This design was run with modified .lib files in place of the original ASAP7 PDK's. Gate delays, capacitances and power were changed (see the excerpt below), so these are not the results of the original ASAP7. The PDK's .lef, .gds and wire RC files are unchanged.

==> config.mk <==
export PLATFORM = asap7
export DESIGN_NAME = argument_encoder
export DESIGN_NICKNAME = d
export VERILOG_FILES = /design/src/rtl/argument_encoder.sv
export SDC_FILE = /design/constraint.sdc
export NUM_CORES = 1
export LEC_CHECK = 0
export ABC_AREA = 1
export BC_NLDM_LIB_FILES = /design/modified/asap7sc7p5t_AO_RVT_FF_nldm_211120.lib /design/modified/asap7sc7p5t_INVBUF_RVT_FF_nldm_220122.lib /design/modified/asap7sc7p5t_OA_RVT_FF_nldm_211120.lib /design/modified/asap7sc7p5t_SIMPLE_RVT_FF_nldm_211120.lib /design/modified/asap7sc7p5t_SEQ_RVT_FF_nldm_220123.lib
export BUFFER_PORTS_ARGS = -buffer_cell BUFx2_ASAP7_75t_R
export CORE_ASPECT_RATIO = 0.75
export CORE_MARGIN = 1.5
export CORE_UTILIZATION = 50
export CORNER = BC
export DETAILED_ROUTE_END_ITERATION = 12
export HOLD_SLACK_MARGIN = 8.0
export PLACE_DENSITY = 0.77
export SYNTH_ARGS = -nofsm -noshare
export SYNTH_HDL_FRONTEND = slang
export SYNTH_SLANG_ARGS = --single-unit
==> constraint.sdc <==
# times in ps, capacitances in fF
create_clock -name clk -period 370 [get_ports clk]
set_input_delay 0 -clock clk [delete_from_list [all_inputs] [get_ports clk]]
set_output_delay 0 -clock clk [all_outputs]
set_load 5 [all_outputs]
==> src/rtl/argument_encoder.sv <==
// argument_encoder: packs variable-length fields (1..WIDTH_IN bits) LSB-first
// into a dense stream of WIDTH_OUT-bit words.
//
// Handshakes:
//   field in : a field is taken on a clock edge where push && !full && len != 0.
//   word out : q/q_valid are driven from registers only; a word leaves on an
//              edge where q_valid && q_ready. q_valid never depends on q_ready.
//   flush    : a flush request in RUN drains every buffered bit. The last
//              partial word is zero-padded. flush_done marks the cycle the
//              flush completes.
//
// Optional checking: define ARGUMENT_ENCODER_CHECK_EN to build a sticky
// error flag. It flags overflow pushes and bad lengths, and those fields are
// dropped. Without the macro, error is tied low.
module argument_encoder #(
   parameter int WIDTH_IN          = 64,
   parameter int WIDTH_OUT         = 64,
   parameter int LOG2_WIDTH_IN     = $clog2(WIDTH_IN),
   parameter int BUFFER_WIDTH      = WIDTH_IN + WIDTH_OUT,
   parameter int LOG2_BUFFER_WIDTH = $clog2(BUFFER_WIDTH) + 1
) (
   input  logic                   clk,
   input  logic                   rst,
   input  logic                   push,
   input  logic [LOG2_WIDTH_IN:0] len,
   input  logic [WIDTH_IN-1:0]    d,
   output logic                   full,
   input  logic                   flush,
   output logic                   flush_done,
   output logic [WIDTH_OUT-1:0]   q,
   output logic                   q_valid,
   input  logic                   q_ready,
   output logic                   error
);

   localparam int CNT_W = LOG2_BUFFER_WIDTH;
   localparam logic [CNT_W-1:0] OUT_C   = CNT_W'(WIDTH_OUT);
   localparam logic [CNT_W-1:0] FULL_TH = CNT_W'(BUFFER_WIDTH - WIDTH_IN);

   // RUN packs fields. FLUSH drains whole words. PAD presents the last
   // partial word.
   typedef enum logic [1:0] {
      ST_RUN   = 2'd0,
      ST_FLUSH = 2'd1,
      ST_PAD   = 2'd2
   } state_e;

   state_e                  state_q, state_d;
   logic [BUFFER_WIDTH-1:0] buf_q, buf_d;
   logic [CNT_W-1:0]        cnt_q, cnt_d;

   logic                    pop;
   logic                    len_ok;
   logic                    accept;
   logic [BUFFER_WIDTH-1:0] field_w;

`ifdef ARGUMENT_ENCODER_CHECK_EN
   localparam logic [LOG2_WIDTH_IN:0] LEN_MAX = (LOG2_WIDTH_IN + 1)'(WIDTH_IN);
   logic error_q;

   // A field longer than the widest legal field is never packed.
   always_comb len_ok = (len <= LEN_MAX);

   // Sticky protocol-error flag. It reports each offending push once per cycle.
   always_ff @(posedge clk) begin
      if (rst) begin
         error_q <= 1'b0;
      end else begin
         if (push && full) begin
            error_q <= 1'b1;
            $display("ERROR: overflow at %m");
         end
         if (push && (len > LEN_MAX)) begin
            error_q <= 1'b1;
            $display("ERROR: bad length at %m");
         end
      end
   end

   assign error = error_q;
`else
   assign len_ok = 1'b1;
   assign error  = 1'b0;
`endif

   // Outputs depend only on registers. full is conservative: it ignores any
   // pop in the same cycle.
   always_comb begin
      q          = buf_q[WIDTH_OUT-1:0];
      q_valid    = (state_q == ST_PAD) ? 1'b1 : (cnt_q >= OUT_C);
      full       = (cnt_q > FULL_TH) || (state_q != ST_RUN);
      flush_done = ((state_q == ST_FLUSH) && (cnt_q == '0)) ||
                   ((state_q == ST_PAD) && q_ready);
   end

   // Handshake qualifiers and the masked field, widened to the buffer width.
   always_comb begin
      pop     = q_valid && q_ready;
      accept  = push && !full && (len != '0) && len_ok;
      field_w = BUFFER_WIDTH'(d) & ~({BUFFER_WIDTH{1'b1}} << len);
   end

   // Next-state logic: the pop is applied first, so a same-cycle field lands
   // at the post-pop bit count. Then comes the flush sequencing.
   always_comb begin
      buf_d   = buf_q;
      cnt_d   = cnt_q;
      state_d = state_q;
      if (pop) begin
         buf_d = buf_q >> WIDTH_OUT;
         cnt_d = cnt_q - OUT_C;
      end
      if (accept) begin
         buf_d = buf_d | (field_w << cnt_d);
         cnt_d = cnt_d + CNT_W'(len);
      end
      case (state_q)
         ST_RUN: begin
            if (flush) state_d = ST_FLUSH;
         end
         ST_FLUSH: begin
            if (cnt_q == '0)        state_d = ST_RUN;
            else if (cnt_q < OUT_C) state_d = ST_PAD;
         end
         ST_PAD: begin
            if (q_ready) begin
               buf_d   = '0;
               cnt_d   = '0;
               state_d = ST_RUN;
            end
         end
         default: state_d = ST_RUN;
      endcase
   end

   // State, buffer and bit-count registers. Reset discards everything,
   // including any flush in progress.
   always_ff @(posedge clk) begin
      if (rst) begin
         state_q <= ST_RUN;
         buf_q   <= '0;
         cnt_q   <= '0;
      end else begin
         state_q <= state_d;
         buf_q   <= buf_d;
         cnt_q   <= cnt_d;
      end
   end

endmodule

==> asap7_excerpts/config.mk <==
# Some lines of asap7/config.mk
# A value set with ?= is a default, which the design's own settings replace.
export DONT_USE_CELLS          = *x1p*_ASAP7* *xp*_ASAP7*
export DONT_USE_CELLS          += SDF* ICG*
export MIN_ROUTING_LAYER       ?= M2
export MIN_CLK_ROUTING_LAYER   ?= M4
export MAX_ROUTING_LAYER       ?= M7
==> asap7_excerpts/tech.lef <==
# Some lines of asap7/lef/asap7_tech_1x_201209.lef
LAYER M1
  TYPE ROUTING ;
  DIRECTION VERTICAL ;
  PITCH 0.036 ;
  WIDTH 0.018 ;
END M1
LAYER M2
  TYPE ROUTING ;
  DIRECTION HORIZONTAL ;
  WIDTH 0.018 ;
  PITCH 0.045 0.036 ;
END M2
LAYER M3
  TYPE ROUTING ;
  DIRECTION VERTICAL ;
  PITCH 0.036 ;
  WIDTH 0.018 ;
END M3
LAYER M4
  TYPE ROUTING ;
  DIRECTION HORIZONTAL ;
  PITCH 0.048 ;
  WIDTH 0.024 ;
END M4
LAYER M5
  TYPE ROUTING ;
  DIRECTION VERTICAL ;
  PITCH 0.048 ;
  WIDTH 0.024 ;
END M5
LAYER M6
  TYPE ROUTING ;
  DIRECTION HORIZONTAL ;
  PITCH 0.064 ;
  WIDTH 0.032 ;
END M6
LAYER M7
  TYPE ROUTING ;
  DIRECTION VERTICAL ;
  PITCH 0.064 ;
  WIDTH 0.032 ;
  TYPE ROUTING ;
  DIRECTION VERTICAL ;
END M7
# Some lines of asap7/lef/asap7sc7p5t_28_R_1x_220121a.lef
SITE asap7sc7p5t
  CLASS CORE ;
  SIZE 0.054 BY 0.270 ;
END asap7sc7p5t
==> asap7_excerpts/setRC.tcl <==
# Some lines of asap7/setRC.tcl
# Resistance in kohm and capacitance in fF, per um of wire. Final timing uses extracted values instead.
set_layer_rc -layer M2 -resistance 4.62311E-02 -capacitance 1.84542E-01
set_layer_rc -layer M3 -resistance 3.63251E-02 -capacitance 1.53955E-01
set_layer_rc -layer M4 -resistance 2.03083E-02 -capacitance 1.89434E-01
set_layer_rc -layer M5 -resistance 1.93005E-02 -capacitance 1.71593E-01
set_layer_rc -layer M6 -resistance 1.18619E-02 -capacitance 1.76146E-01
set_layer_rc -layer M7 -resistance 1.25311E-02 -capacitance 1.47030E-01
set_wire_rc -signal -resistance 3.23151E-02 -capacitance 1.73323E-01
set_wire_rc -clock -resistance 5.13971E-02 -capacitance 1.44549E-01
==> asap7_excerpts/modified/cells.lib <==
/* modified .lib (not the original values) */
/* Excerpt of the modified library that the flow read. Cells: for some kinds of gate, the type with
   the most total area after synthesis of the first run. It also covers part of the worst setup path
   after layout of the first run. Some of that path's arcs have their delay table, with only the
   index points near the path's slews and loads. Where several tables fit an arc's edges, the
   slowest sets its delay; tables that set no delay on this path are left out. The other tables are
   samples, cut to their first index points. All files have the units and conditions of the first.
   Everything else is left out. */
/* /design/modified/asap7sc7p5t_AO_RVT_FF_nldm_211120.lib (modified) */
library (asap7sc7p5t_AO_RVT_FF_nldm_211120) {
  delay_model : table_lookup;
  capacitive_load_unit (1,ff);
  leakage_power_unit : "1pW";
  time_unit : "1ps";
  voltage_unit : "1V";
  input_threshold_pct_fall : 50;
  input_threshold_pct_rise : 50;
  nom_voltage : 0.77;
  output_threshold_pct_fall : 50;
  output_threshold_pct_rise : 50;
  slew_lower_threshold_pct_fall : 10;
  slew_lower_threshold_pct_rise : 10;
  slew_upper_threshold_pct_fall : 90;
  slew_upper_threshold_pct_rise : 90;
  lu_table_template (delay_template_7x7_x1) {
    variable_1 : input_net_transition;
    variable_2 : total_output_net_capacitance;
  }
  power_lut_template (power_template_7x7_x1) {
    variable_1 : input_transition_time;
    variable_2 : total_output_net_capacitance;
  }
  cell (AOI21x1_ASAP7_75t_R) {
    area : 0.11664;
    leakage_power () {
      value : 185.015;
    }
    pin (Y) {
      direction : output;
      function : "(!A1 * !B) + (!A2 * !B)";
      timing () {
        related_pin : "A2";
        timing_sense : negative_unate;
        timing_type : combinational;
        cell_fall (delay_template_7x7_x1) {
          index_1 ("20, 40");
          index_2 ("0.36, 0.72, 1.44");
          values ( \
            "5.31344, 6.02761, 7.33424", \
            "6.4292, 7.32015, 8.96528" \
          );
        }
      }
      internal_power () {
        related_pin : "B";
        when : "(!A1 * !A2)";
        rise_power (power_template_7x7_x1) {
          index_1 ("5, 10");
          index_2 ("0.36, 0.72, 1.44");
          values ( \
            "0.406, 0.411977, 0.41819", \
            "0.399168, 0.402484, 0.408334" \
          );
        }
      }
    }
    pin (A1) {
      direction : input;
      capacitance : 1.10341;
    }
    pin (A2) {
      direction : input;
      capacitance : 0.969895;
    }
    pin (B) {
      direction : input;
      capacitance : 1.10504;
    }
  }
}
/* /design/modified/asap7sc7p5t_INVBUF_RVT_FF_nldm_220122.lib (modified) */
library (asap7sc7p5t_INVBUF_RVT_FF_nldm_211120) {
  lu_table_template (delay_template_7x7_x1) {
    variable_1 : input_net_transition;
    variable_2 : total_output_net_capacitance;
  }
  cell (BUFx2_ASAP7_75t_R) {
    area : 0.0729;
    leakage_power () {
      value : 95.6765;
    }
    pin (Y) {
      direction : output;
      function : "A";
    }
    pin (A) {
      direction : input;
      capacitance : 0.438552;
    }
  }
  cell (BUFx6f_ASAP7_75t_R) {
    area : 0.1458;
    pin (Y) {
      direction : output;
      function : "A";
      timing () {
        related_pin : "A";
        timing_sense : positive_unate;
        timing_type : combinational;
        cell_fall (delay_template_7x7_x1) {
          index_1 ("40, 80, 160, 320");
          index_2 ("23.04, 46.08");
          values ( \
            "17.6204, 23.0149", \
            "21.5241, 26.9384", \
            "26.9429, 32.3955", \
            "34.8742, 40.4659" \
          );
        }
      }
    }
    pin (A) {
      direction : input;
      capacitance : 1.0132;
    }
  }
  cell (INVx1_ASAP7_75t_R) {
    area : 0.04374;
    leakage_power () {
      value : 37.1825;
    }
    pin (Y) {
      direction : output;
      function : "!A";
    }
    pin (A) {
      direction : input;
      capacitance : 0.499113;
    }
  }
  cell (INVx2_ASAP7_75t_R) {
    area : 0.05832;
    pin (Y) {
      direction : output;
      function : "!A";
      timing () {
        related_pin : "A";
        timing_sense : negative_unate;
        timing_type : combinational;
        cell_fall (delay_template_7x7_x1) {
          index_1 ("160, 320");
          index_2 ("11.52, 23.04, 46.08");
          values ( \
            "34.1434, 51.7807, 78.363", \
            "43.8108, 67.5651, 102.632" \
          );
        }
      }
    }
    pin (A) {
      direction : input;
      capacitance : 0.963928;
    }
  }
}
/* /design/modified/asap7sc7p5t_OA_RVT_FF_nldm_211120.lib (modified) */
library (asap7sc7p5t_OA_RVT_FF_nldm_211120) {
  lu_table_template (delay_template_7x7_x1) {
    variable_1 : input_net_transition;
    variable_2 : total_output_net_capacitance;
  }
  cell (OAI21x1_ASAP7_75t_R) {
    area : 0.11664;
    leakage_power () {
      value : 144.688;
    }
    pin (Y) {
      direction : output;
      function : "(!A1 * !A2) + (!B)";
      timing () {
        related_pin : "B";
        timing_sense : negative_unate;
        timing_type : combinational;
        when : "(!A1 * A2)";
        cell_fall (delay_template_7x7_x1) {
          index_1 ("20, 40, 80");
          index_2 ("0.72, 1.44, 2.88, 5.76");
          values ( \
            "7.05906, 8.5694, 11.1204, 15.4667", \
            "8.8368, 10.8086, 14.1307, 19.578", \
            "11.0929, 13.5563, 17.9655, 25.0045" \
          );
        }
      }
    }
    pin (A1) {
      direction : input;
      capacitance : 1.12768;
    }
    pin (A2) {
      direction : input;
      capacitance : 0.981817;
    }
    pin (B) {
      direction : input;
      capacitance : 1.25479;
    }
  }
}
/* /design/modified/asap7sc7p5t_SIMPLE_RVT_FF_nldm_211120.lib (modified) */
library (asap7sc7p5t_SIMPLE_RVT_FF_nldm_250407) {
  lu_table_template (delay_template_7x7) {
    variable_1 : input_net_transition;
    variable_2 : total_output_net_capacitance;
  }
  power_lut_template (power_template_7x7) {
    variable_1 : input_transition_time;
    variable_2 : total_output_net_capacitance;
  }
  cell (AND2x2_ASAP7_75t_R) {
    area : 0.08748;
    cell_leakage_power : 130.687;
    leakage_power () {
      value : 130.687;
    }
    pin (Y) {
      direction : output;
      function : "(A * B)";
      timing () {
        related_pin : "A";
        timing_sense : positive_unate;
        timing_type : combinational;
        cell_rise (delay_template_7x7) {
          index_1 ("5, 10, 20");
          index_2 ("1.44, 2.88");
          values ( \
            "9.08908, 10.6454", \
            "9.69575, 11.2506", \
            "10.7785, 12.3415" \
          );
        }
      }
    }
    pin (A) {
      direction : input;
      capacitance : 0.41849;
    }
    pin (B) {
      direction : input;
      capacitance : 0.426988;
    }
  }
  cell (FAx1_ASAP7_75t_R) {
    area : 0.20412;
    cell_leakage_power : 312.675;
    leakage_power () {
      value : 312.675;
    }
    pin (CON) {
      direction : output;
      function : "(!A * !B) + (!A * !CI) + (!B * !CI)";
      timing () {
        related_pin : "A";
        timing_sense : negative_unate;
        timing_type : combinational;
        cell_rise (delay_template_7x7) {
          index_1 ("5, 10");
          index_2 ("0.72, 1.44");
          values ( \
            "9.55135, 12.1217", \
            "10.4723, 13.0512" \
          );
        }
      }
    }
    pin (SN) {
      direction : output;
      function : "(A * B * !CI) + (A * !B * CI) + (!A * B * CI) + (!A * !B * !CI)";
    }
    pin (A) {
      direction : input;
      capacitance : 1.87982;
    }
    pin (B) {
      direction : input;
      capacitance : 2.06262;
    }
    pin (CI) {
      direction : input;
      capacitance : 1.51919;
    }
  }
  cell (NAND3x1_ASAP7_75t_R) {
    area : 0.16038;
    cell_leakage_power : 136.454;
    leakage_power () {
      value : 136.454;
    }
    pin (Y) {
      direction : output;
      function : "(!A) + (!B) + (!C)";
      timing () {
        related_pin : "A";
        timing_sense : negative_unate;
        timing_type : combinational;
        cell_fall (delay_template_7x7) {
          index_1 ("20, 40");
          index_2 ("0.72, 1.44, 2.88");
          values ( \
            "5.37718, 6.95534, 9.52193", \
            "6.33688, 8.42642, 11.8195" \
          );
        }
      }
      internal_power () {
        related_pin : "C";
        rise_power (power_template_7x7) {
          index_1 ("5, 10, 20");
          index_2 ("0.72, 1.44");
          values ( \
            "1.5801, 1.58314", \
            "1.555, 1.55783", \
            "1.53672, 1.53945" \
          );
        }
      }
    }
    pin (A) {
      direction : input;
      capacitance : 1.0371;
    }
    pin (B) {
      direction : input;
      capacitance : 1.00883;
    }
    pin (C) {
      direction : input;
      capacitance : 0.973389;
    }
  }
  cell (NOR2x1_ASAP7_75t_R) {
    area : 0.08748;
    cell_leakage_power : 66.5157;
    leakage_power () {
      value : 66.5157;
    }
    pin (Y) {
      direction : output;
      function : "(!A * !B)";
      timing () {
        related_pin : "A";
        timing_sense : negative_unate;
        timing_type : combinational;
        cell_rise (delay_template_7x7) {
          index_1 ("5, 10, 20");
          index_2 ("0.72, 1.44, 2.88");
          values ( \
            "6.17799, 7.89804, 11.2622", \
            "7.28769, 9.06264, 12.4437", \
            "8.71734, 10.8336, 14.5904" \
          );
        }
      }
    }
    pin (A) {
      direction : input;
      capacitance : 0.849763;
    }
    pin (B) {
      direction : input;
      capacitance : 0.861268;
    }
  }
  cell (OR3x1_ASAP7_75t_R) {
    area : 0.08748;
    cell_leakage_power : 80.8154;
    leakage_power () {
      value : 80.8154;
    }
    pin (Y) {
      direction : output;
      function : "(A) + (B) + (C)";
      timing () {
        related_pin : "A";
        timing_sense : positive_unate;
        timing_type : combinational;
        cell_rise (delay_template_7x7) {
          index_1 ("5, 10");
          index_2 ("0.72, 1.44");
          values ( \
            "5.5919, 6.75702", \
            "6.37963, 7.54622" \
          );
        }
      }
    }
    pin (A) {
      direction : input;
      capacitance : 0.575252;
    }
    pin (B) {
      direction : input;
      capacitance : 0.539605;
    }
    pin (C) {
      direction : input;
      capacitance : 0.568716;
    }
  }
  cell (TIELOx1_ASAP7_75t_R) {
    area : 0.04374;
    cell_leakage_power : 2.63067;
    leakage_power () {
      value : 2.63067;
    }
    pin (L) {
      direction : output;
      function : "0";
    }
  }
  cell (XOR2x2_ASAP7_75t_R) {
    area : 0.16038;
    cell_leakage_power : 184.532;
    leakage_power () {
      value : 184.532;
    }
    pin (Y) {
      direction : output;
      function : "(A * !B) + (!A * B)";
      timing () {
        related_pin : "A";
        timing_sense : non_unate;
        timing_type : combinational;
        cell_rise (delay_template_7x7) {
          index_1 ("5, 10, 20");
          index_2 ("1.44, 2.88");
          values ( \
            "18.542, 20.6172", \
            "19.7198, 21.7983", \
            "21.7682, 23.8484" \
          );
        }
      }
    }
    pin (A) {
      direction : input;
      capacitance : 0.896243;
    }
    pin (B) {
      direction : input;
      capacitance : 0.973566;
    }
  }
}
/* /design/modified/asap7sc7p5t_SEQ_RVT_FF_nldm_220123.lib (modified) */
library (asap7sc7p5t_SEQ_RVT_FF_nldm_220123) {
  lu_table_template (delay_template_7x7) {
    variable_1 : input_net_transition;
    variable_2 : total_output_net_capacitance;
  }
  power_lut_template (passive_power_template_7x1) {
    variable_1 : input_transition_time;
  }
  cell (DFFHQNx1_ASAP7_75t_R) {
    area : 0.2916;
    leakage_power () {
      value : 189.879;
    }
    pin (QN) {
      direction : output;
      function : "IQN";
      timing () {
        related_pin : "CLK";
        timing_sense : non_unate;
        timing_type : rising_edge;
        cell_rise (delay_template_7x7) {
          index_1 ("5, 10");
          index_2 ("0.72, 1.44, 2.88");
          values ( \
            "20.2529, 22.2517, 25.5197", \
            "21.1967, 23.1716, 26.4433" \
          );
        }
      }
    }
    pin (CLK) {
      direction : input;
      capacitance : 0.54811;
      internal_power () {
        when : "(!D * !QN)";
        fall_power (passive_power_template_7x1) {
          index_1 ("5, 10");
          values ( \
            "1.46718, 1.45533" \
          );
        }
      }
    }
    pin (D) {
      direction : input;
      capacitance : 0.652417;
    }
    ff (IQN,IQNN) {
      clocked_on : "CLK";
      next_state : "!D";
    }
  }
}
The following results are with the modified .lib, not the original.
== After elaboration in Yosys (flattened, before gate mapping) ==
Cells that the tools add are included.

* Multiplexer cells: 14
* $lt $le $gt $ge: 3
* Shift-type cells: 2
* Eq/ne operators: 5
* Add/subtract/negate cells: 2
* Reductions and logical operators: 13
* Bitwise gates (word level): 3

{| class="wikitable"
|+ Operators with widths
! cell !! number
|-
| $mux 128 || 4
|-
| $and 64x128->128 || 1
|-
| $not 128->128 || 1
|-
| $or 128x128->128 || 1
|-
| $shl 128x7->128 const A || 1
|-
| $shl 128x8->128 || 1
|-
| $mux 8 || 4
|-
| $add 8x7->8 || 1
|-
| $ge 8x7->1 const B || 1
|-
| $gt 8x7->1 const B || 1
|-
| $logic_not 8->1 || 1
|-
| $lt 8x7->1 const B || 1
|-
| $mux 2 || 4
|-
| $sub 8x7->8 const B || 1
|-
| $reduce_bool 7->1 || 1
|-
| $pmux 2 s3 || 1
|-
| $logic_and 1x1->1 || 5
|-
| $ne 2x2->1 const B || 2
|-
| $ne 3x1->1 const B || 1
|-
| $reduce_and 3->1 || 1
|-
| $eq 2x1->1 const B || 1
|-
| $eq 2x2->1 const B || 1
|-
| $logic_not 2->1 || 1
|-
| $logic_or 1x1->1 || 2
|-
| other kinds (3) || 3
|}

* Bits of input ports: 76
* Flip-flop bits (word level): 138
* Logic and storage cells: 45
* Output and inout port bits: 68

== Longest topological paths before layout ==
Gate-level depths: netlist of the first run.

* Depth in word-level cells: 9
* Gate-level depth with buffers: 16

== Worst setup path before layout of the first run ==
Ideal clock, no wire load.

* Path kind: register to register
* From: register cnt_q[0]
* To: register cnt_q[6]
* Data required time: 361.1 ps
* Library setup time: 8.9 ps
* Stages on the path, launching flop included: 16
* Period minus slack after synthesis: 193.4 ps
* Setup slack: 176.6 ps
* Arrival time: 184.5 ps
* Cells stage by stage: DFFHQNx1 BUFx2 BUFx2 BUFx2 NOR2x1 INVx1 OA21x2 OA22x2 FAx1 INVx1 FAx1 INVx1 FAx1 XOR2x2 OA21x2 OA21x2

* Longest elaborated chain between the ends: 8
* Elaborated cells on any way between the ends: 14
* Those cells by class: 2 x add/sub; 2 x order compare; 5 x mux; 5 x reduce/logical

{| class="wikitable"
|+ RTL lines
! element !! line !! source
|-
| start: declaration || 50 || <nowiki>logic [CNT_W-1:0] cnt_q, cnt_d;</nowiki>
|-
| start signal: assignment || 146 || <nowiki>cnt_q <= cnt_d;</nowiki>
|-
| $ge 8x7->1 / $gt 8x7->1 (equally long branches) || 90, 91 ||
|-
| $mux 1 / $logic_or 1x1->1 (equally long branches) || 90, 91 ||
|-
| $logic_and 1x1->1 / $logic_not 1->1 (equally long branches) || 98, 99 ||
|-
| $mux 8 / $logic_and 1x1->1 (equally long branches) || 109, 99 ||
|-
| $add 8x7->8 / $logic_and 1x1->1 (equally long branches) || 115, 99 ||
|-
| $mux 8 (*) || 113 || <nowiki>if (accept) begin</nowiki>
|-
| $mux 8 || 126 || <nowiki>if (q_ready) begin</nowiki>
|-
| $mux 8 (*) || 117 || <nowiki>case (state_q)</nowiki>
|}

Every way passes the cells marked *; elsewhere a longest branch is shown, timed or not.
A chain may end at the register's enable or synchronous reset.

== Worst setup path in the final report of the first run ==
* From: register cnt_q[0]
* To: register buf_q[109]

* Longest elaborated chain between the ends: 9
* Elaborated cells on any way between the ends: 16
* Those cells by class: 1 x add/sub; 2 x order compare; 1 x shift; 6 x mux; 1 x bitwise; 5 x reduce/logical

{| class="wikitable"
|+ RTL lines
! element !! line !! source
|-
| $ge 8x7->1 || 90 || <nowiki>q_valid = (state_q == ST_PAD) ? 1'b1 : (cnt_q >= OUT_C);</nowiki>
|-
| $mux 1 || 90 ||
|-
| $logic_and 1x1->1 || 98 || <nowiki>pop = q_valid && q_ready;</nowiki>
|-
| $mux 8 || 109 || <nowiki>if (pop) begin</nowiki>
|-
| $shl 128x8->128 || 114 || <nowiki>buf_d = buf_d | (field_w << cnt_d);</nowiki>
|-
| $or 128x128->128 || 114 ||
|-
| $mux 128 (*) || 113 ||
|-
| $mux 128 || 126 ||
|-
| $mux 128 (*) || 117 ||
|-
| end signal: assignment || 145 || <nowiki>buf_q <= buf_d;</nowiki>
|-
| end: declaration || 49 || <nowiki>logic [BUFFER_WIDTH-1:0] buf_q, buf_d;</nowiki>
|}

Marks and branches as above.

== Cells and area after synthesis of the first run, for the excerpt's cell types ==
{| class="wikitable"
|+ Instances and area
! cell type !! number !! area (um^2)
|-
| NAND3x1 || 400 || 64.152
|-
| DFFHQNx1 || 138 || 40.241
|-
| AOI21x1 || 311 || 36.275
|-
| OAI21x1 || 196 || 22.861
|-
| BUFx2 || 217 || 15.819
|-
| NOR2x1 || 110 || 9.623
|-
| INVx1 || 151 || 6.605
|-
| AND2x2 || 35 || 3.062
|-
| OR3x1 || 10 || 0.875
|-
| FAx1 || 4 || 0.816
|-
| XOR2x2 || 3 || 0.481
|-
| INVx2 || 4 || 0.233
|-
| TIELOx1 || 1 || 0.044
|-
| other types (19) || 576 || 54.252
|-
| total || 2,156 || 255.340
|}

== Slew, load and delay along the final worst setup path of the first run ==
With extracted wires. A load is pins plus wire; the timer also models wire resistance, so a delay can differ from the table's value at that load.

* Path kind: register to register
* Launch clock arrival: 30.6 ps

{| class="wikitable"
|+ Arc by arc
! cell type !! pins !! edge in and out !! input wire delay (ps) !! input slew (ps) !! output load (fF) !! arc delay (ps) !! arrival at the output (ps)
|-
| DFFHQNx1 || CLK -> QN || rise -> rise || 0.0 || 7.2 || 1.03 || 21.5 || 52.1
|-
| BUFx6f || A -> Y || rise -> rise || 0.0 || 8.7 || 80.74 || 10.9 || 63.1
|-
| INVx2 || A -> Y || rise -> fall || 81.0 || 253.8 || 43.99 || 82.3 || 226.4
|-
| BUFx6f || A -> Y || fall -> fall || 15.4 || 147.3 || 44.56 || 23.6 || 265.5
|-
| NAND3x1 || B -> Y || fall -> rise || 24.4 || 79.1 || 2.85 || 24.3 || 314.2
|-
| NAND3x1 || A -> Y || rise -> fall || 0.6 || 26.8 || 2.35 || 9.2 || 323.9
|-
| NAND3x1 || A -> Y || fall -> rise || 0.3 || 14.5 || 2.10 || 9.7 || 333.8
|-
| NAND2x1 || B -> Y || rise -> fall || 0.2 || 26.5 || 6.17 || 14.7 || 348.8
|-
| NAND2x1 || B -> Y || fall -> rise || 0.8 || 24.5 || 0.91 || 8.0 || 357.6
|-
| NAND2x1 || B -> Y || rise -> fall || 0.1 || 13.1 || 3.59 || 9.0 || 366.7
|-
| NAND2x1 || B -> Y || fall -> rise || 0.6 || 14.9 || 2.04 || 8.9 || 376.1
|-
| OAI21x1 || B -> Y || rise -> fall || 0.5 || 22.1 || 1.78 || 9.4 || 386.0
|-
| NAND2x1 || B -> Y || fall -> rise || 0.1 || 14.2 || 1.05 || 6.8 || 392.9
|-
| AOI21x1 || A2 -> Y || rise -> fall || 0.1 || 22.1 || 0.77 || 6.2 || 399.2
|}

* Arrival time: 399.3 ps
* Data required time: 393.5 ps
* Setup slack: -5.8 ps

The following results are with the modified .lib, not the original.
==> results of run 1 <==
==> synth_stat cells (all sizes together) <==
cell type	number
OA21	46
OAI21	196
OR5	1
OA211	1
OR2	7
AOI22	15
TIELO	1
OAI22	15
OR3	10
INV	156
DFFHQN	138
OA22	15
AO21	109
AO22	1
OR4	7
NAND2	307
BUF	233
AND2	36
NOR2	111
AOI21	311
NOR3	1
NAND3	400
FA	4
XNOR2	1
XOR2	3
AND3	31
==> critical path, stage by stage, from the launching register on <==
cell      delay, ps
DFFHQNx1         22
BUFx6f           11
INVx2            82
BUFx6f           24
NAND3x1          24
NAND3x1           9
NAND3x1          10
NAND2x1          15
NAND2x1           8
NAND2x1           9
NAND2x1           9
OAI21x1           9
NAND2x1           7
AOI21x1           6
==> metal layers <==
| metal | vias up | global-route usage (%) | part of all wire, % | wire length [um] |
|---|---|---|---|---|
| M2 | 10700 | 26.3 | 31 | 2160 |
| M3 | 1698 | 25.6 | 49 | 3430 |
| M4 | 218 | 6.03 | 16 | 1150 |
| M7 | - | 0 | 0 | 0 |
| M6 | 0 | 0.433 | 0.37 | 26 |
| M1 | 7239 | - | - | - |
| M5 | 6 | 2.49 | 3.1 | 213 |
==> power breakdown <==
part	total, mW	switching [mW]	internal (mW)
sequential	1.97	0.0858	1.89
combinational	5.22	3.02	2.19
clock	0.989	0.289	0.700
total	8.18	3.40	4.78
==> path summary, 6_finish.rpt <==
path,start,endpoint,slack [ps],cells after the start
max,cnt_q[0],buf_q[109],-6,13
min,push,cnt_q[0],9,4
max reg2reg,cnt_q[0],buf_q[109],-6,13
min reg2reg,buf_q[123],buf_q[59],26,2
==> registers in the layout, indices dropped and copies added (netlist names) <==
register and flops:
state_q 2, cnt_q 8, buf_q 128
==> metrics by stage <==
step,TNS [ps],hold slack [ps],total power [mW],std cells
after floorplan,0,11.1,6.53,2156
after global placement,0,20.0,6.99,2273
after detailed placement,0,20.2,7.03,2273
after CTS,0,8.11,8.02,2322
after global routing,0,8.85,8.29,2322
final,-18.7,9.07,8.18,2322
==> cell type report <==
type	instances	area [um2]	share of cell area, %
Clock inverter	13	2.32	0.872
Tie cell	1	0.0437	0.0165
Clock buffer	19	5.66	2.13
Tap cell	181	5.28	1.99
Timing Repair Buffer	186	14.4	5.42
Sequential cell	138	40.3	15.1
Inverter	156	6.98	2.63
Multi-Input combinational cell	1628	191	71.8
==> kinds of logic (layout without fill, tap and decap cells) <==
logic type               count (synthesis)  count (layout)  synth area share [%]
AO/OA/AOI/OAI                          709             709                  31.4
XOR/XNOR                                 4               4                 0.251
adder cells (fa/ha/maj)                  4               4                 0.320
buffers and inverters                  389             374                  9.45
flip-flops                             138             138                  15.8
other                                    1               1                0.0171
AND/OR/NAND/NOR                        911             911                  42.8
==> placed cells by master, fill, tap and decap left out, types with 2 or more instances in the layout <==
master	Yosys	final
BUFx6f	0	8
AOI22x1	15	15
FAx1	4	4
INVx2	4	9
OAI22x1	15	15
OA21x2	46	46
AOI21x1	311	311
NAND3x1	400	400
OR4x1	7	7
NAND2x2	2	2
BUFx2	217	159
INVx5	0	2
INVx8	0	2
BUFx3	16	19
AND3x1	31	31
NAND2x1	305	305
AND2x2	35	35
NOR2x1	110	110
AO21x1	109	109
OR2x2	7	7
OAI21x1	196	196
CKINVDCx6p67	0	3
XOR2x2	3	3
INVx1	151	146
INVx3	1	4
BUFx16f	0	16
DFFHQNx1	138	137
OA22x2	15	15
OR3x1	10	10
INVx6	0	2
==> timing repair <==
action | in CTS | in global routing
setup endpoints to repair | 0 | 0
hold buffers | 17 | 0
hold endpoints to repair | 35 | 0
==> run_results.csv, run 1 <==
group,metric,value,unit
status,outcome,"finished, violations left",
status,failed_checks,"setup timing",
final_layout,drive_gt1_share,15.9,%
placement,dp_hpwl,5540,um
pwr,power_density,30800,mW/mm2
critical_path,path_max_fanout,74,
pwr,peakVddDrop,0.0115,V
sta,slew_viol_final,0,
final_layout,n_antenna_cell,0,
floorplan,rows,72,
synthesis,synth_top_area_share,25.1,%
synthesis,synthCells,2156,
clocking,path_clk_slew,7,ps
sta,slew-limit-headroom,14.9,%
placement,place_congestion,0.671,
pwr,power_leakage,238,nW
clocking,cts_buffers,17,
critical_path,cp.arrival,399,ps
sta,fmax,2.66,GHz
placement,port_buffers,142,
sta,finClkSkew,3.99,ps
global_route,grt_pass1_wl,10300,um
sta,finalHoldViolCount,0,
sta,postLayoutSetupSlackWorst,-5.75,ps
synthesis,ys_types,32,
clocking,cts_htree_levels,4,
final_layout,fin_nets,2208,
synthesis,yosys_warnings,1,
final_layout,syn_to_final_growth,4.13,%
synthesis,yosysSeqAreaShare,15.8,%
critical_path,crit_type,"flip-flop to flip-flop",
floorplan,core,507,um2
route,routed_wl,6980,um
route,drcViolationCount,0,
floorplan,die-height,22.6,um
synthesis,ys_ff_latch,138,
clocking,clockBufferDepth,2,
clocking,cts_setup_buffers,0,
synthesis,avgSynthCellArea,0.118,um2
synthesis,synth.area.top_cells,"NAND3x1, DFFHQNx1, AOI21x1",
route,ant_nets,0,
sta,post-route-period-util,102,%
clocking,clock-root-buffer,"BUFx8",
critical_path,worstPathRequired,394,ps
final_layout,n_fill_cell,2521,
synthesis,syn_area,255,um2
synthesis,synth_area_leader_cell,"NAND3x1",
critical_path,endpoint_kind,"flip-flop",
placement,pre_cts_ws,81.4,ps
route,wl_per_cell,3.01,um
final_layout,fin_area,266,um2
clocking,ctsResizeCount,0,
hold_path,hold_class,"input pin to flip-flop",
critical_path,start_kind,"flip-flop",
global_route,grt_max_degree,97,
floorplan,ios,144,
clocking,numClockSinks,138,
floorplan,die_w,29.1,um
sta,min_period,376,ps
synthesis,synth_fp_nets,2236,
placement,dpl_cell_area,257,um2
route,dr.pass1.iters,8,
global_route,gr-total-overflow,0,
sta,worstMarginPinSlew,272,ps
final_layout,utilization,52.4,%
route,via_per_inst,8.54,
route,num_vias,19800,
route,drt_iter0_drc,473,
clocking,cts_tree,"built",
global_route,grt_pass1_vias,17600,
run,drv_cap,0,
floorplan,die_area,657,um2
sta,rsz0062_at_grt,"false",
clocking,clock_latency,32,ps
global_route,track_usage,12.5,%
floorplan,initial_utilization,50.4,%
sta,setup_viol,9,
Power figures use the tool's default switching activity.
==> inputs of run 2 (changes only) <==
BUFFER_PORTS_ARGS = -buffer_cell BUFx4_ASAP7_75t_R   (was -buffer_cell BUFx2_ASAP7_75t_R)
PLACE_DENSITY = 0.66   (was 0.77)
The following results are with the modified .lib, not the original.
==> run 2 against run 1 <==
Effect of this change: first-iteration DRC count shrank 21%; hold slack better by 0.42 ps; fmax rose by 29%; count of clock-buffer cells in the layout did not move; via count increased by 0.32%; sequential share of layout area shrank 0.21 points; utilization rose by 0.74 points; total power grew 2.0%; sequential power about the same; the run ends with slew limit unresolved; register-to-register slack improved by 84 ps; critical path depth rose by 1.
==> run_results.csv, run 2 (same netlist as run 1, synthesis figures left out) <==
group,metric,value,unit
pwr,peakVddDrop,0.0113,V
clocking,cts_htree_levels,4,
placement,dp_hpwl,5730,um
sta,rsz0062_at_grt,"false",
final_layout,final_cell_mix,"NAND3x1, AOI21x1, NAND2x1, OAI21x1, INVx1",
floorplan,core,507,um2
placement,pre_cts_ws,92.6,ps
placement,place_congestion,0.646,
placement,port_buffers,142,
hold_path,hold_class,"input pin to flip-flop",
sta,post-route-period-util,78.9,%
route,via_per_inst,8.58,
placement,placed_cells,2271,
critical_path,r2r-start,"cnt_q[6]",
route,drcViolationCount,0,
clocking,clock-root-buffer,"BUFx8",
floorplan,ios,144,
critical_path,worstPathRequired,392,ps
status,failed_checks,"slew limit",
pwr,power_leakage,243,nW
placement,dpl_cell_area,261,um2
route,drt_iter0_drc,372,
critical_path,critPathLaunch,"cnt_q[6]",
critical_path,path_max_fanout,50,
final_layout,drive_gt1_share,15.8,%
critical_path,worstSetupEndpoint,"buf_q[68]",
clocking,cts_buffers,17,
clocking,path_clk_slew,6,ps
final_layout,instances_no_fill,2319,
clocking,numClockSinks,138,
clocking,clock_latency,35,ps
pwr,power_density,30900,mW/mm2
final_layout,n_antenna_cell,0,
route,m3WireLength,3560,um
global_route,gr-total-overflow,0,
route,ant_nets,0,
sta,setup_tns,0,ps
critical_path,crit_type,"flip-flop to flip-flop",
sta,min_period,292,ps
final_layout,largest_register_ffs,128,
route,wl_m2,2660,um
clocking,ctsResizeCount,0,
floorplan,die_area,657,um2
critical_path,ff2ff_path_depth,14,
final_layout,fin_nets,2205,
global_route,grt_pass1_vias,17600,
hold_path,worstHoldStart,"rst",
critical_path,cp.arrival,314,ps
floorplan,die_w,29.1,um
final_layout,fin_area,270,um2
route,num_vias,19900,
critical_path,start_kind,"flip-flop",
final_layout,final_common_cell,"NAND3x1",
clocking,cts_tree,"built",
final_layout,regMostFlops,"buf_q",
route,routed_wl,7350,um
critical_path,endpoint_kind,"flip-flop",
global_route,track_usage,13.0,%
sta,postLayoutSetupSlackWorst,77.9,ps
sta,fmax,3.42,GHz
final_layout,reg.largest.list,"buf_q (128), cnt_q (8), state_q (2)",
critical_path,reg2reg_slack,78,ps
global_route,grt_max_degree,96,
route,dr.pass1.iters,6,
route,wl_m4,894,um
sta,finClkSkew,4.07,ps
final_layout,syn_to_final_growth,5.60,%
floorplan,initial_utilization,50.4,%
run,drv_cap,0,
sta,slew_viol_final,10,
critical_path,r2r_end,"buf_q[68]",
global_route,grt_pass1_wl,10600,um
floorplan,rows,72,
route,wl_per_cell,3.17,um
clocking,clockBufferDepth,2,
sta,setup_viol,0,
pwr,total_power,8.34,mW
status,outcome,"finished, violations left",
sta,worstMarginPinSlew,325,ps
sta,finalHoldViolCount,0,
sta,slew-limit-headroom,-1.48,%
floorplan,die-height,22.6,um
run 2: metal layers:
metal | vias up | GRT usage [%]
M1 | 7233 | -
M6 | 2 | 0
M5 | 4 | 2.64
M4 | 189 | 4.55
M2 | 11000 | 29.3
M3 | 1426 | 26.6
M7 | - | 0
run 2: critical path: stages (launching register included):
cell,delay [ps]
DFFHQNx1,28
NAND2x1,6
INVx2,6
OAI21x1,26
AND2x2,38
NAND2x1,14
OA21x2,15
AND3x1,17
NAND2x1,5
BUFx3,11
INVx1,46
BUFx3,18
AND2x2,10
NOR2x1,6
AOI21x1,7
run 2: repair_timing:
item / in CTS / in global routing
setup buffers: 0 / 0
hold endpoints to repair: 39 / 0
hold buffers: 16 / 0
setup endpoints to repair: 0 / 0
run 2: power by group:
part	internal [mW]	switching, mW
Clock	0.700	0.291
Sequential	1.89	0.0969
Combinational	2.33	3.04
Total	4.92	3.43
run 2: area by class of cell:
cell class | instances | area [um2]
fillers | 2751 | 237
clock buffers | 19 | 5.66
inverters | 156 | 6.98
well taps | 181 | 5.28
multi-input cells | 1628 | 191
clock inverters | 13 | 2.11
flip-flops and latches | 138 | 40.3
tie cells | 1 | 0.0437
repair buffers | 183 | 18.4
run 2: stage by stage:
stage | utilization, % | hold WS (ps)
6_report | 53.2 | 9.49
5_1_grt | 53.2 | 10.7
4_1_cts | 53.2 | 8.24
3_5_place_dp | 51.4 | 23.2
3_3_place_gp | 51.4 | 22.5
2_1_floorplan | - | 11.1
run 2: worst min path at each step:
| stage | to | slack, ps | cells after the start |
|---|---|---|---|
| after detailed placement | state_q[0] | 23 | 4 |
| after CTS | buf_q[97] | 8 | 7 |
| after global routing | buf_q[97] | 11 | 7 |
| after floorplan | state_q[0] | 11 | 3 |
| after global placement | state_q[0] | 22 | 4 |
| final | buf_q[72] | 9 | 3 |
==> inputs of run 3 (changes only) <==
clock period = 280 ps   (was 370 ps; I/O delays follow)
The following results are with the modified .lib, not the original.
==> run 3 against run 2 <==
Effect of this change: the flow now finishes without violations; first-iteration DRC count is 22% higher; setup slack worse by 48 ps; critical path depth decreased by 1; critical endpoint is now buf_q[112]; count of clock-buffer cells in the layout rose by 2.
==> run_results.csv, run 3 (same netlist as run 1, synthesis figures left out) <==
group,metric,value,unit
final_layout,largest_register_ffs,128,
placement,pre_cts_ws,53.4,ps
floorplan,die_area,657,um2
route,wl_m4,1180,um
clocking,numClockSinks,138,
clocking,hold_buffers,15,
final_layout,n_fill_cell,2744,
sta,hold_ws,7.82,ps
sta,finalHoldViolCount,0,
floorplan,initial_utilization,50.4,%
clocking,clock_latency,35,ps
global_route,gr-total-overflow,0,
route,drcViolationCount,0,
final_layout,instances_no_fill,2339,
sta,rsz0062_at_grt,"false",
global_route,grt_pass1_vias,17400,
clocking,cts_htree_levels,4,
clocking,clock-root-buffer,"BUFx8",
final_layout,drive_gt1_share,16.6,%
critical_path,cp.arrival,274,ps
pwr,power_density,40500,mW/mm2
route,routed_wl,7240,um
floorplan,core,507,um2
sta,slew-limit-headroom,15.4,%
status,outcome,"finished, final reports clean",
final_layout,final_cell_mix,"NAND3x1, AOI21x1, NAND2x1, OAI21x1, INVx1",
route,wl_per_cell,3.10,um
sta,slew_viol_final,0,
floorplan,die-height,22.6,um
critical_path,endpoint_kind,"flip-flop",
placement,port_buffers,142,
placement,dpl_cell_area,263,um2
placement,dp_hpwl,5750,um
sta,setup_tns,0,ps
floorplan,die_w,29.1,um
global_route,grt_max_degree,79,
route,wl_m2,2400,um
final_layout,fin_nets,2225,
global_route,track_usage,13.0,%
route,ant_nets,0,
pwr,total_power,11.0,mW
placement,place_congestion,0.660,
sta,setup_viol,0,
run,drv_cap,0,
critical_path,crit_type,"flip-flop to flip-flop",
route,m3WireLength,3440,um
route,num_vias,19700,
clocking,cts_setup_buffers,0,
global_route,grt_pass1_wl,10500,um
critical_path,path_max_fanout,34,
sta,fmax,3.99,GHz
final_layout,utilization,53.4,%
clocking,clockBufferDepth,2,
final_layout,syn_to_final_growth,6.10,%
final_layout,multi_input_area,191,um2
sta,min_period,251,ps
floorplan,ios,144,
sta,finClkSkew,7.22,ps
final_layout,final_common_cell,"NAND3x1",
final_layout,seqCellArea,40.3,um2
critical_path,worstPathRequired,304,ps
clocking,path_clk_slew,7,ps
placement,placed_cells,2292,
final_layout,fin_area,271,um2
pwr,power_leakage,244,nW
final_layout,n_antenna_cell,0,
hold_path,hold_class,"input pin to flip-flop",
critical_path,start_kind,"flip-flop",
clocking,ctsResizeCount,0,
clocking,cts_buffers,17,
clocking,cts_tree,"built",
sta,postLayoutSetupSlackWorst,29.5,ps
route,via_per_inst,8.42,
sta,post-route-period-util,89.5,%
route,dr.pass1.iters,9,
final_layout,regMostFlops,"buf_q",
pwr,peakVddDrop,0.0164,V
sta,worstMarginPinSlew,271,ps
floorplan,rows,72,
final_layout,reg.largest.list,"buf_q (128), cnt_q (8), state_q (2)",
route,drt_iter0_drc,455,
## run 3: cell count changes in the layout (fill, tap and decap cells not counted), sizes merged
cell,delta
BUF,+22
CKINVDC,-2
## run 3: power by group
part	internal, mW	total [mW]	switching [mW]
Combinational	3.02	7.03	4.01
Sequential	2.49	2.62	0.126
Clock	0.946	1.31	0.368
## run 3: final cells by class
type,instances,share of cell area [%]
clock buffers,21,2.17
clock inverters,11,0.517
inverters,156,2.58
multi-input cells,1628,70.5
flip-flops and latches,138,14.9
well taps,181,1.95
tie cells,1,0.0161
repair buffers,203,7.43
## run 3: worst max-delay path, stage by stage (launching register included)
cell      delay (ps)
DFFHQNx1          28
NAND2x1            6
INVx2              6
OAI21x1            5
BUFx3             12
AND2x2            22
NAND2x1           10
OA21x2            15
AND3x1            15
BUFx3             11
AND2x4            20
INVx3             18
OA22x2            27
AOI21x1            5
## run 3: worst paths after layout
check	to	slack, ps	cells after the start	start
worst min-delay path	buf_q[97]	8	7	d[0]
worst min register to register	buf_q[15]	24	2	buf_q[79]
worst max-delay path	buf_q[112]	29	13	cnt_q[6]
worst max register to register	buf_q[112]	29	13	cnt_q[6]
## run 3: routing by layer
layer	track usage [%]	part of all wire (%)	up-vias
M1	-	-	7274
M2	29.0	33	10600
M3	25.9	47	1644
M4	5.56	16	186
M5	2.53	3.0	2
M6	0	0.028	0
M7	0	0	-
